`config.mk`:
```
export PLATFORM = asap7
export DESIGN_NAME = mem_arbiter
export DESIGN_NICKNAME = d
export VERILOG_FILES = /design/src/rtl/mem_arbiter.sv
export SDC_FILE = /design/constraint.sdc
export NUM_CORES = 1
export LEC_CHECK = 0
export BUFFER_PORTS_ARGS = -buffer_cell BUFx2_ASAP7_75t_R
export CORE_AREA = 1 1 10.4 10.6
export CORNER = BC
export DETAILED_ROUTE_END_ITERATION = 10
export DIE_AREA = 0 0 11.4 11.6
export GPL_TIMING_DRIVEN = 0
export PLACE_DENSITY = 0.63
export SLEW_MARGIN = 25
export SYNTH_ARGS = -nofsm -noshare
export SYNTH_HDL_FRONTEND = slang
export SYNTH_SLANG_ARGS = --single-unit
```
`constraint.sdc`:
```
# times in ps, capacitances in fF
create_clock -name clk -period 250 [get_ports clk]
set_clock_uncertainty 20 [all_clocks]
set_input_delay 37.5 -clock clk [delete_from_list [all_inputs] [get_ports clk]]
set_output_delay 37.5 -clock clk [all_outputs]
set_load 1 [all_outputs]
```
`src/rtl/mem_arbiter.sv`:
```
// Two-port arbiter and access sequencer for the CPU's single-port memory.
// Port 0 is the CPU fetch/load/store path, port 1 the loader/debug path.
module mem_arbiter #(
    parameter int ADDR_W    = 13,
    parameter int DATA_W    = 8,
    parameter int WAIT_CYC  = 1,
    parameter int PRIO_MODE = 0
) (
    input  logic              clk,
    input  logic              rst,
    input  logic              req0,
    input  logic              we0,
    input  logic [ADDR_W-1:0] addr0,
    input  logic [DATA_W-1:0] wdata0,
    input  logic              req1,
    input  logic              we1,
    input  logic [ADDR_W-1:0] addr1,
    input  logic [DATA_W-1:0] wdata1,
    output logic              ack0,
    output logic              ack1,
    output logic              gnt0,
    output logic              gnt1,
    output logic [DATA_W-1:0] rdata,
    output logic              busy,
    output logic              mem_en,
    output logic              mem_we,
    output logic [ADDR_W-1:0] mem_addr,
    output logic [DATA_W-1:0] mem_wdata,
    input  logic [DATA_W-1:0] mem_rdata
);

    typedef enum logic [1:0] {
        IDLE,
        ACCESS,
        DONE
    } state_t;

    state_t      state;
    logic        last_gnt;
    logic [3:0]  cnt;
    logic        we_q;
    logic        sel_valid;
    logic        sel_port;

    // On a tie, round-robin favours the port that was not served last.
    always_comb begin
        sel_valid = req0 | req1;
        sel_port  = 1'b0;
        if (req0 && req1)
            sel_port = (PRIO_MODE != 0) ? 1'b0 : ~last_gnt;
        else if (req1)
            sel_port = 1'b1;
    end

    always_ff @(posedge clk or negedge rst) begin
        if (!rst) begin
            state     <= IDLE;
            last_gnt  <= 1'b1;
            cnt       <= '0;
            we_q      <= 1'b0;
            ack0      <= 1'b0;
            ack1      <= 1'b0;
            gnt0      <= 1'b0;
            gnt1      <= 1'b0;
            rdata     <= '0;
            busy      <= 1'b0;
            mem_en    <= 1'b0;
            mem_we    <= 1'b0;
            mem_addr  <= '0;
            mem_wdata <= '0;
        end else begin
            case (state)
                IDLE: begin
                    if (sel_valid) begin
                        state     <= ACCESS;
                        busy      <= 1'b1;
                        mem_en    <= 1'b1;
                        mem_addr  <= sel_port ? addr1 : addr0;
                        mem_wdata <= sel_port ? wdata1 : wdata0;
                        we_q      <= sel_port ? we1 : we0;
                        mem_we    <= sel_port ? we1 : we0;
                        gnt0      <= ~sel_port;
                        gnt1      <= sel_port;
                        last_gnt  <= sel_port;
                        cnt       <= 4'(WAIT_CYC);
                    end
                end
                ACCESS: begin
                    // Write strobe is confined to the first access cycle.
                    mem_we <= 1'b0;
                    if (cnt == '0) begin
                        if (!we_q)
                            rdata <= mem_rdata;
                        state  <= DONE;
                        mem_en <= 1'b0;
                        ack0   <= gnt0;
                        ack1   <= gnt1;
                    end else begin
                        cnt <= cnt - 4'd1;
                    end
                end
                DONE: begin
                    state <= IDLE;
                    ack0  <= 1'b0;
                    ack1  <= 1'b0;
                    gnt0  <= 1'b0;
                    gnt1  <= 1'b0;
                    busy  <= 1'b0;
                end
                default: begin
                    state  <= IDLE;
                    ack0   <= 1'b0;
                    ack1   <= 1'b0;
                    gnt0   <= 1'b0;
                    gnt1   <= 1'b0;
                    busy   <= 1'b0;
                    mem_en <= 1'b0;
                    mem_we <= 1'b0;
                end
            endcase
        end
    end

endmodule

```
# Word-level counts from Yosys, hierarchy flattened

Index checks and enable logic that the tools add are counted.

Output and inout bits: 36
Logic and storage cells: 64
Flip-flop bits (word level): 44
Input port bits: 56

Eq/ne operators: 5
$add $sub $neg: 1
Bitwise gates (word level): 7
Mux-type cells: 25
Reduce and logical (&&, ||, !) cells: 12

Operator list:

| kind                | number |
|---|---|
| $mux 13             | 1 |
| $pmux 1 s2          | 6 |
| $mux 1              | 10 |
| $reduce_and 2->1    | 5 |
| $reduce_and 3->1    | 3 |
| $mux 4              | 2 |
| $mux 8              | 1 |
| $pmux 4 s2          | 1 |
| $ne 2x2->1 const B  | 3 |
| $not 1->1           | 6 |
| $logic_not 4->1     | 1 |
| $mux 2              | 2 |
| $pmux 2 s2          | 1 |
| $sub 4x1->4 const B | 1 |
| $pmux 1 s3          | 1 |
| $eq 2x1->1 const B  | 1 |
| $eq 2x2->1 const B  | 1 |
| $logic_not 2->1     | 1 |
| $reduce_bool 2->1   | 1 |
| $logic_and 1x1->1   | 1 |
| $or 1x1->1          | 1 |

# Depth between registers and ports, before layout

Gate-level depths: netlist of the first run.

Depth after elaboration: 5
Mapped depth: 6
Mapped depth without buffers: 4

# Worst setup path before layout of the first run

Ideal clock, no wire load.

Path type: register to register
Start: register cnt[0]
End: register rdata[0]
Cell stages (with the launch flop): 7
Arrival time: 152.8 ps
Required time: 215.4 ps
Path slack: 62.6 ps
Path through: DFFASRHQNx1 > NAND2x1 > OR5x1 > BUFx3 > BUFx6f > NAND2x1 > OA21x2

Longest elaborated chain between the ends: 2

RTL lines:

| what                       | RTL line | source |
|---|---|---|
| start: declaration         | 40       | `logic [3:0] cnt;` |
| start signal: assignment   | 85       | `cnt <= 4'(WAIT_CYC);` |
| start signal: assignment   | 99       | `cnt <= cnt - 4'd1;` |
| $logic_not 4->1            | 91       | `if (cnt == '0) begin` |
| $reduce_and 3->1 (no line) | -        |  |
| end signal: assignment     | 93       | `rdata <= mem_rdata;` |
| end: declaration           | 23       | `output logic [DATA_W-1:0] rdata,` |

No other way between the ends.
A chain may end at the register's enable or synchronous reset.

# Worst setup path in the final report of the first run

Start: register state[0]
End: register mem_addr[8]

Longest elaborated chain between the ends: 2

RTL lines:

| what                       | RTL line | source |
|---|---|---|
| start: declaration         | 38       | `state_t state;` |
| start signal: assignment   | 57       | `state <= IDLE;` |
| start signal: assignment   | 75       | `state <= ACCESS;` |
| start signal: assignment   | 94       | `state <= DONE;` |
| $logic_not 2->1            | 72       | `case (state)` |
| $reduce_and 2->1 (no line) | -        |  |
| end signal: assignment     | 78       | `mem_addr <= sel_port ? addr1 : addr0;` |
| end: declaration           | 27       | `output logic [ADDR_W-1:0] mem_addr,` |

No other way between the ends.

==> key figures, run 1 <==
Synth
  – Post-Syn Area: 33.14 sq um
  – Syn Inst Count: 230
  – Post-synthesis sequential area ratio: 50.33%
  – Netlist cell types: 28
  – Asr flop ratio synth: 100.0%
  – Syn avg cell area: 0.1441 sq um
  – Main synth FF type: DFFASRHQNx1
  – Ys Warns: 1
  – Post-synthesis register bit count: 44

Clock tree
  – Cts repair resizes: 0
  – Cts bufs inserted: 5
  – Clk pin slew, worst setup/hold paths: 32 ps
  – H-tree levels: 2
  – Bufs on Longest Clock Path: 2
  – Post-CTS Setup Repair Bufs: 0
  – Root Buffer: BUFx2
  – Clock sink count: 44
  – Clk Latency, worst-skew pair: 41 ps
  – CTS tree: done

Run status
  – Violated checks: negative hold slack
  – Outcome: finished with violations

Min path
  – HP Class: primary input to asynchronous set/reset pin

Setup path
  – R2R Path Start: state[0]
  – CP arrival: 225 ps
  – Critical path's slowest cell: DFFASRHQNx1
  – Crit Path Class: flip-flop to flip-flop
  – Crit. Startpoint: state[0]
  – Crit path required time: 270 ps
  – Flop2flop setup slack: 45 ps
  – R2R depth: 6
  – Critical path's largest stage delay: 55 ps
  – Critical Path End Type: flip-flop
  – Worst path cell trace: INVx2 -> OR3x2 -> BUFx6f -> AO21x1 -> OA22x2 -> BUFx2
  – Worst r2r dst: mem_addr[8]
  – Startpoint Class: flip-flop
  – Crit-path max FO: 10
  – Setup crit end: mem_addr[8]

Timing
  – Relative slew slack: 54.45%
  – RSZ-0062 raised after global routing: false
  – Final period util: 81.93%
  – Least-Margin Pin Slew: 145.8 ps
  – Period minus WS final: 204.8 ps
  – Hold Violations, Final: 4
  – Hold_ws: -2.222 ps
  – Setup TNS: 0 ps
  – Final Slew Violations: 0
  – Final number of setup-violating endpoints: 0
  – F_max: 4882 MHz

Route
  – DR WL M4: 66 microns
  – Wl on M2: 290 microns
  – Wire length on M3: 342 microns
  – Drt first-iter violations: 36
  – Wire per inst: 1.560 microns
  – Drt pass-1 iters: 2
  – WL final: 738 microns
  – Drc violations: 0
  – Post-DRT Antenna Nets: 0
  – Vias: 2,645
  – Via density: 5.592

Global routing
  – Largest net degree at the start of global routing: 45
  – GR Overflow Total: 0
  – Vias in the first global route: 2,642
  – First-pass GRT wire length: 1197 microns
  – All-layer global routing usage: 6.856%

Place
  – IO Port Bufs: 90
  – Routability cong.: 0.5195
  – Area after DPL: 43.62 sq um
  – Post-placement cell count: 433
  – Hpwl dp: 546.8 microns

Floorplanning
  – I/O pins: 92
  – Die width: 11.40 microns
  – Die ar.: 132.2 sq um
  – Die extent in y: 11.60 microns
  – Initial Util: 37.54%
  – Core area: 88.28 sq um
  – Cell row count: 35

Final layout
  – Commonest cells after routing, fill and taps aside: 135 x BUFx2, 44 x DFFASRHQNx1, 44 x TIEHIx1
  – Most common cell after layout, fill and taps aside: BUFx2
  – Cell area after layout: 46.71 sq um
  – Final Non-Filler Cells: 473
  – Area Growth Syn to Fin: 40.96%
  – Final net count: 458
  – # fillers: 504
  – Fraction of layout cells with a size suffix above 1: 52.61%
  – N_diodes: 0

Power and ir drop
  – Total power: 0.001497 W
  – Lkg Pwr: 22.23 nW
  – Pwr/cell area: 32,050 mW/mm^2
  – Worst VDD drop: 5.946 mV

Run
  – # Max-Cap Violations: 0
==> synth_stat cells, types with 2 or more instances <==
library cell	count	area share, %
OA21x2	12	3.7
AO21x1	28	7.4
INVx1	42	5.5
DFFASRHQNx1	44	50
OR2x2	2	0.53
OR3x1	3	0.79
OA211x2	4	1.4
AND2x2	26	6.9
AND4x1	2	0.62
NAND2x1	16	4.2
AO32x1	2	0.70
BUFx2	8	1.8
OAI21x1	2	0.70
OA22x2	21	9.2
AND3x1	2	0.53
BUFx6f	4	1.8
==> power breakdown <==
group	internal, W	switching [W]	leakage (nW)
registers	0.000462	0.0000668	5.24
clock network	0.0000596	0.0000922	0.560
logic	0.000456	0.000361	16.4
total	0.000977	0.000520	22.2
==> registers in the layout, summed over array words and instances (netlist names), 2 cells and up <==
register / flops
cnt: 4
mem_addr: 13
state: 2
mem_wdata: 8
rdata: 8
==> worst min path at each step <==
stage | cells after the start | startpoint | endpoint
floorplan | 0 | rst | last_gnt
global placement | 2 | busy | busy
detailed placement | 2 | busy | busy
CTS | 3 | addr0[4] | mem_addr[4]
global route | 3 | addr1[10] | mem_addr[10]
finish | 1 | rst | ack1
==> worst max-delay path, delay by kind of cell, from the launching register on <==
family                 cells  cell delay, ps
AO/OA/AOI/OAI              2              35
buffers and inverters      3              52
flip-flops                 1              55
AND/OR/NAND/NOR            1              38
==> final cells by class <==
cell class	instances	area, sq um	area share [%]
Sequential cell	44	16.68	35.71
Multi-Input combinational cell	128	13.17	28.18
Timing Repair Buffer	122	8.894	19.04
Tap cell	70	2.041	4.370
Tie cell	44	1.925	4.120
Inverter	43	1.895	4.057
Buffer	14	1.356	2.903
Clock buffer	6	0.5978	1.280
Clock inverter	2	0.1604	0.3433
==> through the flow <==
stage / setup slack, ps / util, %
2_1_floorplan: 62.57 / -
3_3_place_gp: 55.14 / 49.41
3_5_place_dp: 53.69 / 49.41
4_1_cts: 47.77 / 51.68
5_1_grt: 41.06 / 52.91
6_report: 45.17 / 52.91
==> layer usage <==
layer	part of all wire [%]	up-vias	GRT usage, %
M1	-	1052	-
M2	39	1395	14.32
M3	46	147	13.69
M4	8.9	51	3.192
M5	5.1	0	2.430
M6	0	0	0
M7	0	-	0
==> logic make-up (layout without fill, tap and decap cells) <==
group | Yosys count | after routing | share of synthesized area [%]
AO/OA/AOI/OAI | 73 | 73 | 24.77
buffers and inverters | 57 | 187 | 9.811
flip-flops | 44 | 44 | 50.33
other | 1 | 44 | 0.1320
AND/OR/NAND/NOR | 55 | 55 | 14.96
==> repair_timing <==
action                     in CTS  in global routing
setup endpoints to repair       0                  0
hold buffers                   17                 15
hold endpoints to repair        9                 13
Note: power is estimated with default switching activity, not from simulation.
==> inputs of run 2 (changes only) <==
--- a/config.mk
+++ b/config.mk
@@ -5,11 +5,12 @@
 export SDC_FILE = /design/constraint.sdc
 export NUM_CORES = 1
 export LEC_CHECK = 0
+export ABC_AREA = 1
 export BUFFER_PORTS_ARGS = -buffer_cell BUFx2_ASAP7_75t_R
-export CORE_AREA = 1 1 10.4 10.6
+export CORE_AREA = 1 1 10.7 10.9
 export CORNER = BC
 export DETAILED_ROUTE_END_ITERATION = 10
-export DIE_AREA = 0 0 11.4 11.6
+export DIE_AREA = 0 0 11.7 11.9
 export GPL_TIMING_DRIVEN = 0
 export PLACE_DENSITY = 0.63
 export SLEW_MARGIN = 25
==> constraint.sdc (replaced) <==
# times in ps, capacitances in fF
create_clock -name clk -period 200 [get_ports clk]
set_clock_uncertainty 20 [all_clocks]
set_input_delay 30 -clock clk [delete_from_list [all_inputs] [get_ports clk]]
set_output_delay 30 -clock clk [all_outputs]
set_load 1 [all_outputs]
==> run 2 against run 1 <==
The flow still finishes with violations (negative hold slack). Non-clock buffer count increased by 85. Critical path depth decreased by 1. Worst hold slack got worse by 0.10 ps. Critical path type unchanged. Highest routed layer unchanged.
==> key figures, run 2 <==
Run status
  – Outcome: finished with violations
  – Violated checks: negative hold slack

Synth
  – Top post-synthesis cells by count: 44 x DFFASRHQNx1, 44 x INVx1, 28 x NOR2x1, 28 x OAI21x1, 23 x OAI22x1
  – Post-Syn Area: 35.39 sq um
  – Post-synthesis sequential area ratio: 47.14%
  – Main synth FF type: DFFASRHQNx1
  – Ys Warns: 1
  – Synth top area cells: DFFASRHQNx1 47%, OAI22x1 9.5%, OAI21x1 9.2%, NOR2x1 6.9%, NAND3x1 5.9%
  – Asr flop ratio synth: 100.0%
  – Post-synthesis register bit count: 44
  – Netlist cell types: 21
  – Post-synth top area share: 47.14%
  – Syn avg cell area: 0.1474 sq um
  – Synth area leader: DFFASRHQNx1
  – Syn Inst Count: 240

Route
  – Wire per inst: 1.475 microns
  – Via density: 5.388
  – Drc violations: 0
  – Vias: 3,071
  – Drt pass-1 iters: 3
  – Post-DRT Antenna Nets: 0
  – WL final: 841 microns
  – Drt first-iter violations: 85

Global routing
  – GR Overflow Total: 0
  – All-layer global routing usage: 7.478%
  – Largest net degree at the start of global routing: 45
  – First-pass GRT wire length: 1348 microns
  – Vias in the first global route: 3,154

Timing
  – Relative slew slack: 46.70%
  – Final Slew Violations: 0
  – Hold_ws: -2.326 ps
  – Period minus WS final: 195.3 ps
  – Final period util: 97.63%
  – Final number of setup-violating endpoints: 0
  – RSZ-0062 raised after global routing: false
  – F_max: 5122 MHz
  – Setup TNS: 0 ps
  – Hold Violations, Final: 2
  – Fin worst setup slack: 4.747 ps
  – Least-Margin Pin Slew: 170.6 ps

Final layout
  – Number of flip-flops in the largest register: 13
  – Area Growth Syn to Fin: 56.90%
  – # fillers: 535
  – Area occupied by multi-input gates: 15.18 sq um
  – Most common cell after layout, fill and taps aside: BUFx2
  – N_diodes: 0
  – Fraction of layout cells with a size suffix above 1: 47.79%
  – Finished Core Util: 59.09%
  – Final net count: 553
  – Top Registers: mem_addr: 13 flops, mem_wdata: 8 flops, rdata: 8 flops
  – Top reg by flops: mem_addr
  – Final Non-Filler Cells: 570
  – Commonest cells after routing, fill and taps aside: 212 x BUFx2, 44 x INVx1, 44 x DFFASRHQNx1, 44 x TIEHIx1
  – Reg area: 16.68 sq um

Clock tree
  – Clock sink count: 44
  – Root Buffer: BUFx2
  – Clk Latency, worst-skew pair: 41 ps
  – CTS tree: done
  – Bufs on Longest Clock Path: 2
  – H-tree levels: 2
  – Clk pin slew, worst setup/hold paths: 28 ps
  – Cts repair resizes: 0
  – Cts bufs inserted: 5

Floorplanning
  – Die ar.: 139.2 sq um
  – Die extent in y: 11.90 microns
  – Initial Util: 37.66%
  – Cell row count: 36
  – Die width: 11.70 microns
  – I/O pins: 92
  – Core area: 93.95 sq um

Run
  – # Max-Cap Violations: 0

Setup path
  – Critical Path End Type: flip-flop
  – CP arrival: 201 ps
  – Crit Path Class: flip-flop to flip-flop
  – Crit path required time: 206 ps
  – Flop2flop setup slack: 5 ps
  – Startpoint Class: flip-flop
  – Crit-path max FO: 10

Place
  – Hpwl dp: 570.1 microns
  – Post-placement cell count: 446
  – IO Port Bufs: 91
  – Pre-CTS WS: 6.649 ps
  – Routability cong.: 0.5003

Min path
  – HP Class: primary input to asynchronous set/reset pin

Power and ir drop
  – Lkg Pwr: 25.25 nW
  – Pwr/cell area: 37,150 mW/mm^2
  – Worst VDD drop: 9.530 mV
==> run 2: cell count changes after synthesis, sizes merged, moves of 13 or more <==
cell | previous run | this run
NOR2 | 1 | 29
OAI21 | 2 | 28
AND2 | 26 | 1
OAI22 | 1 | 23
OA22 | 21 | 0
AO21 | 28 | 13
NAND3 | 0 | 13
==> run 2: metrics by stage <==
stage	cell area (sq um)	hold WS [ps]	total power (W)
after floorplan	37.27	-15.79	0.001492
after global placement	46.00	17.39	0.001754
after detailed placement	46.00	17.44	0.001764
after CTS	54.44	-19.78	0.002049
after global routing	55.52	0.5980	0.002147
final	55.52	-2.326	0.002063
==> run 2: final cells by class <==
| cell class | count | share of cell area [%] |
|---|---|---|
| inverters | 47 | 3.808 |
| clock buffers | 8 | 1.812 |
| multi-input cells | 134 | 27.34 |
| well taps | 72 | 3.782 |
| plain buffers | 14 | 2.468 |
| flip-flops and latches | 44 | 30.04 |
| repair buffers | 207 | 27.28 |
| tie cells | 44 | 3.466 |
==> run 2: cell families after synthesis <==
logic type | count (synthesis) | share of synthesized area [%]
AOI/OAI and AO/OA | 70 | 23.90
and+or+nand+nor | 64 | 18.99
DFF | 44 | 47.14
other | 1 | 0.1236
buffers and inverters | 61 | 9.848
==> run 2: repair_timing <==
item                                    4_1_cts  5_1_grt
hold endpoints to repair                     57        6
setup buffers                                 0        4
endpoints found under the setup margin        0       28
hold buffers                                102       10
==> run 2: where the power goes <==
part	switching [W]	internal [W]	total, W
combinational	0.000638	0.000518	0.00116
clock	0.000109	0.000124	0.000233
sequential	0.000119	0.000555	0.000674
total	0.000865	0.00120	0.00206
==> run 2: final timing paths <==
kind / start / to / depth (start not counted)
hold / removal: rst / cnt[0] / 2
max in group asynchronous: rst / last_gnt / 2
setup / recovery: state[1] / mem_addr[3] / 5
min in group clk: addr0[8] / mem_addr[8] / 5
setup reg to reg: state[1] / mem_addr[3] / 5
hold reg to reg: gnt0 / gnt0 / 1
==> run 2: per-layer routing <==
layer | GRT usage [%] | wire (microns) | vias up | part of all wire [%]
M4 | 2.313 | 67 | 69 | 8.0
M2 | 14.24 | 276 | 1626 | 33
M5 | 3.595 | 72 | 0 | 8.6
M7 | 0 | 0 | - | 0
M6 | 0 | 0 | 0 | 0
M3 | 16.35 | 425 | 142 | 51
M1 | - | - | 1234 | -
==> run 2: worst max-delay path: stages, from the launching register on <==
cell and delay (ps):
DFFASRHQNx1 61, NAND2x1 19, NOR2x1 17, BUFx6f 22
BUFx4f 23, OAI22x1 15
==> inputs of run 3 (changes only) <==
--- a/config.mk
+++ b/config.mk
@@ -6,7 +6,8 @@
 export NUM_CORES = 1
 export LEC_CHECK = 0
 export ABC_AREA = 1
-export BUFFER_PORTS_ARGS = -buffer_cell BUFx2_ASAP7_75t_R
+export BUFFER_PORTS_ARGS = -buffer_cell BUFx4_ASAP7_75t_R
+export CAP_MARGIN = 0
 export CORE_AREA = 1 1 10.7 10.9
 export CORNER = BC
 export DETAILED_ROUTE_END_ITERATION = 10
==> constraint.sdc (replaced) <==
# times in ps, capacitances in fF
create_clock -name clk -period 190 [get_ports clk]
set_clock_uncertainty 20 [all_clocks]
set_input_delay 28.5 -clock clk [delete_from_list [all_inputs] [get_ports clk]]
set_output_delay 28.5 -clock clk [all_outputs]
set_load 1 [all_outputs]
==> run 3 against run 2 <==
Final cell count up 0.70%. Worst hold slack improved by 7.2 ps. The run now ends clean. Count of clock-buffer cells in the layout is 2 lower. Non-clock buffer count up 4.
==> key figures, run 3 (synthesis gave the netlist of run 2 again) <==
Route
  – Via density: 5.389
  – Drc violations: 0
  – Drt pass-1 iters: 3
  – Post-DRT Antenna Nets: 0
  – Drt first-iter violations: 39
  – WL final: 858 microns
  – Wire per inst: 1.495 microns
  – Vias: 3,093

Clock tree
  – Clk Latency, worst-skew pair: 41 ps
  – Clk pin slew, worst setup/hold paths: 32 ps
  – CTS tree: done
  – Cts bufs inserted: 5
  – Clock sink count: 44
  – Root Buffer: BUFx2
  – Bufs on Longest Clock Path: 2
  – H-tree levels: 2

Run status
  – Outcome: finished clean

Place
  – IO Port Bufs: 91
  – Pre-CTS WS: -3.696 ps
  – Hpwl dp: 574.7 microns
  – Routability cong.: 0.5042
  – Post-placement cell count: 446

Timing
  – Least-Margin Pin Slew: 167.6 ps
  – Final number of setup-violating endpoints: 0
  – Period minus WS final: 186.7 ps
  – Fin worst setup slack: 3.312 ps
  – Hold Violations, Final: 0
  – Final Slew Violations: 0
  – F_max: 5357 MHz
  – Final period util: 98.26%
  – Relative slew slack: 47.61%
  – Setup TNS: 0 ps

Global routing
  – All-layer global routing usage: 7.712%
  – Largest net degree at the start of global routing: 44
  – Vias in the first global route: 3,211
  – First-pass GRT wire length: 1384 microns
  – GR Overflow Total: 0

Final layout
  – Final net count: 557
  – Fraction of layout cells with a size suffix above 1: 48.41%
  – Area Growth Syn to Fin: 65.51%
  – Commonest cells after routing, fill and taps aside: 118 x BUFx2, 91 x BUFx4, 44 x DFFASRHQNx1, 44 x TIEHIx1, 43 x INVx1
  – Most common cell after layout, fill and taps aside: BUFx2
  – N_diodes: 0
  – Final Non-Filler Cells: 574
  – Top reg by flops: mem_addr
  – Finished Core Util: 62.34%
  – Top Registers: mem_addr: 13 flops, mem_wdata: 8 flops, rdata: 8 flops
  – # fillers: 525
  – Number of flip-flops in the largest register: 13

Power and ir drop
  – Sw Share: 40.80%
  – Pwr/cell area: 39,000 mW/mm^2
  – Internal power: 0.001352 W
  – Sw Pwr: 0.0009320 W
  – Flop pwr share: 31.1%
  – Logic pwr share: 60.2%
  – Part of the power in the clock network: 8.8%
  – Total power: 0.002284 W
  – Worst VDD drop: 10.71 mV
  – Lkg Pwr: 28.58 nW

Setup path
  – Number of buffers and inverters on the critical path: 2
  – Crit path required time: 198 ps
  – Critical path's largest stage delay: 60 ps
  – Largest delay share family, worst path: flip-flops
  – CP arrival: 194 ps
  – Cell seen most often among critical-path stages: BUFx6f
  – Critical Path End Type: flip-flop
  – Startpoint Class: flip-flop
  – Worst path cell trace: NAND2x1 -> NOR2x1 -> BUFx6f -> BUFx6f -> OAI22x1
  – Crit Path Class: flip-flop to flip-flop
  – Crit-path max FO: 10
  – Critical path's slowest cell: DFFASRHQNx1

Floorplanning
  – Core area: 93.95 sq um
  – Die width: 11.70 microns
  – Die extent in y: 11.90 microns
  – Initial Util: 37.66%
  – I/O pins: 92
  – Die ar.: 139.2 sq um
  – Cell row count: 36

Min path
  – HP Class: primary input to flip-flop

Run
  – # Max-Cap Violations: 0
-- run 3: changes by cell type in the layout (fill, tap and decap cells not counted) --
cell and delta:
BUFx4f -2, INVx4 +1, INVx1 -1, BUFx4 +91
INVx3 +1, BUFx6f +2, INVx2 +1, BUFx8 -1
BUFx12f +1, BUFx12 -1, BUFx2 -94, BUFx3 +6
-- run 3: power by group through the flow --
| stage | sequential (W) | clock [W] | combinational (W) |
|---|---|---|---|
| final | 0.000709 | 0.000200 | 0.00137 |
| after global routing | 0.000721 | 0.000213 | 0.00144 |
| after CTS | 0.000715 | 0.000204 | 0.00134 |
| after detailed placement | 0.000726 | 0 | 0.00124 |
| after global placement | 0.000724 | 0 | 0.00123 |
| after floorplan | 0.000711 | 0 | 0.000859 |
-- run 3: final cells by class --
class | count | area [sq um] | area share (%)
Timing Repair Buffer | 211 | 18.24 | 31.14
Clock buffer | 6 | 0.5978 | 1.021
Multi-Input combinational cell | 134 | 15.18 | 25.91
Inverter | 47 | 2.129 | 3.635
Tie cell | 44 | 1.925 | 3.286
Tap cell | 72 | 2.100 | 3.585
Clock inverter | 2 | 0.1604 | 0.2738
Buffer | 14 | 1.560 | 2.664
Sequential cell | 44 | 16.68 | 28.48
-- run 3: path summary, 6_finish.rpt --
kind / start / to / slack (ps) / depth (start not counted)
max reg2reg: state[1] / mem_wdata[4] / 3 / 5
min: addr0[6] / mem_addr[6] / 5 / 5
min reg2reg: gnt0 / gnt0 / 18 / 1
max in group asynchronous: rst / mem_addr[3] / 71 / 5
max: state[1] / mem_wdata[4] / 3 / 5
min in group asynchronous: rst / last_gnt / 5 / 5
-- run 3: timing repair --
action	in CTS	in global routing
gates resized for setup	4	1
pin swaps	1	0
setup buffers	6	4
setup endpoints to repair	31	34
hold buffers	101	9
hold endpoints to repair	75	6
-- run 3: metal layers --
metal  vias up  wire length (microns)  global-route usage [%]
M1        1242                      -                       -
M2        1623                    287                   14.62
M3         165                    427                   16.75
M4          63                     71                   2.805
M5           0                     71                   3.473
M6           0                      0                       0
M7           -                      0                       0
-- run 3: tightest hold or removal path: cells and delay by family --
kind	cells	cell delay, ps
AO/OA/AOI/OAI	1	6
buffers and inverters	3	40
AND/OR/NAND/NOR	1	7
-- run 3: per-stage QoR --
step,instance area (sq um),hold WS [ps]
finish,58.57,4.922
detailed placement,48.65,18.06
global placement,48.65,17.42
CTS,57.45,-17.58
floorplan,37.27,-17.29
global route,58.57,2.168
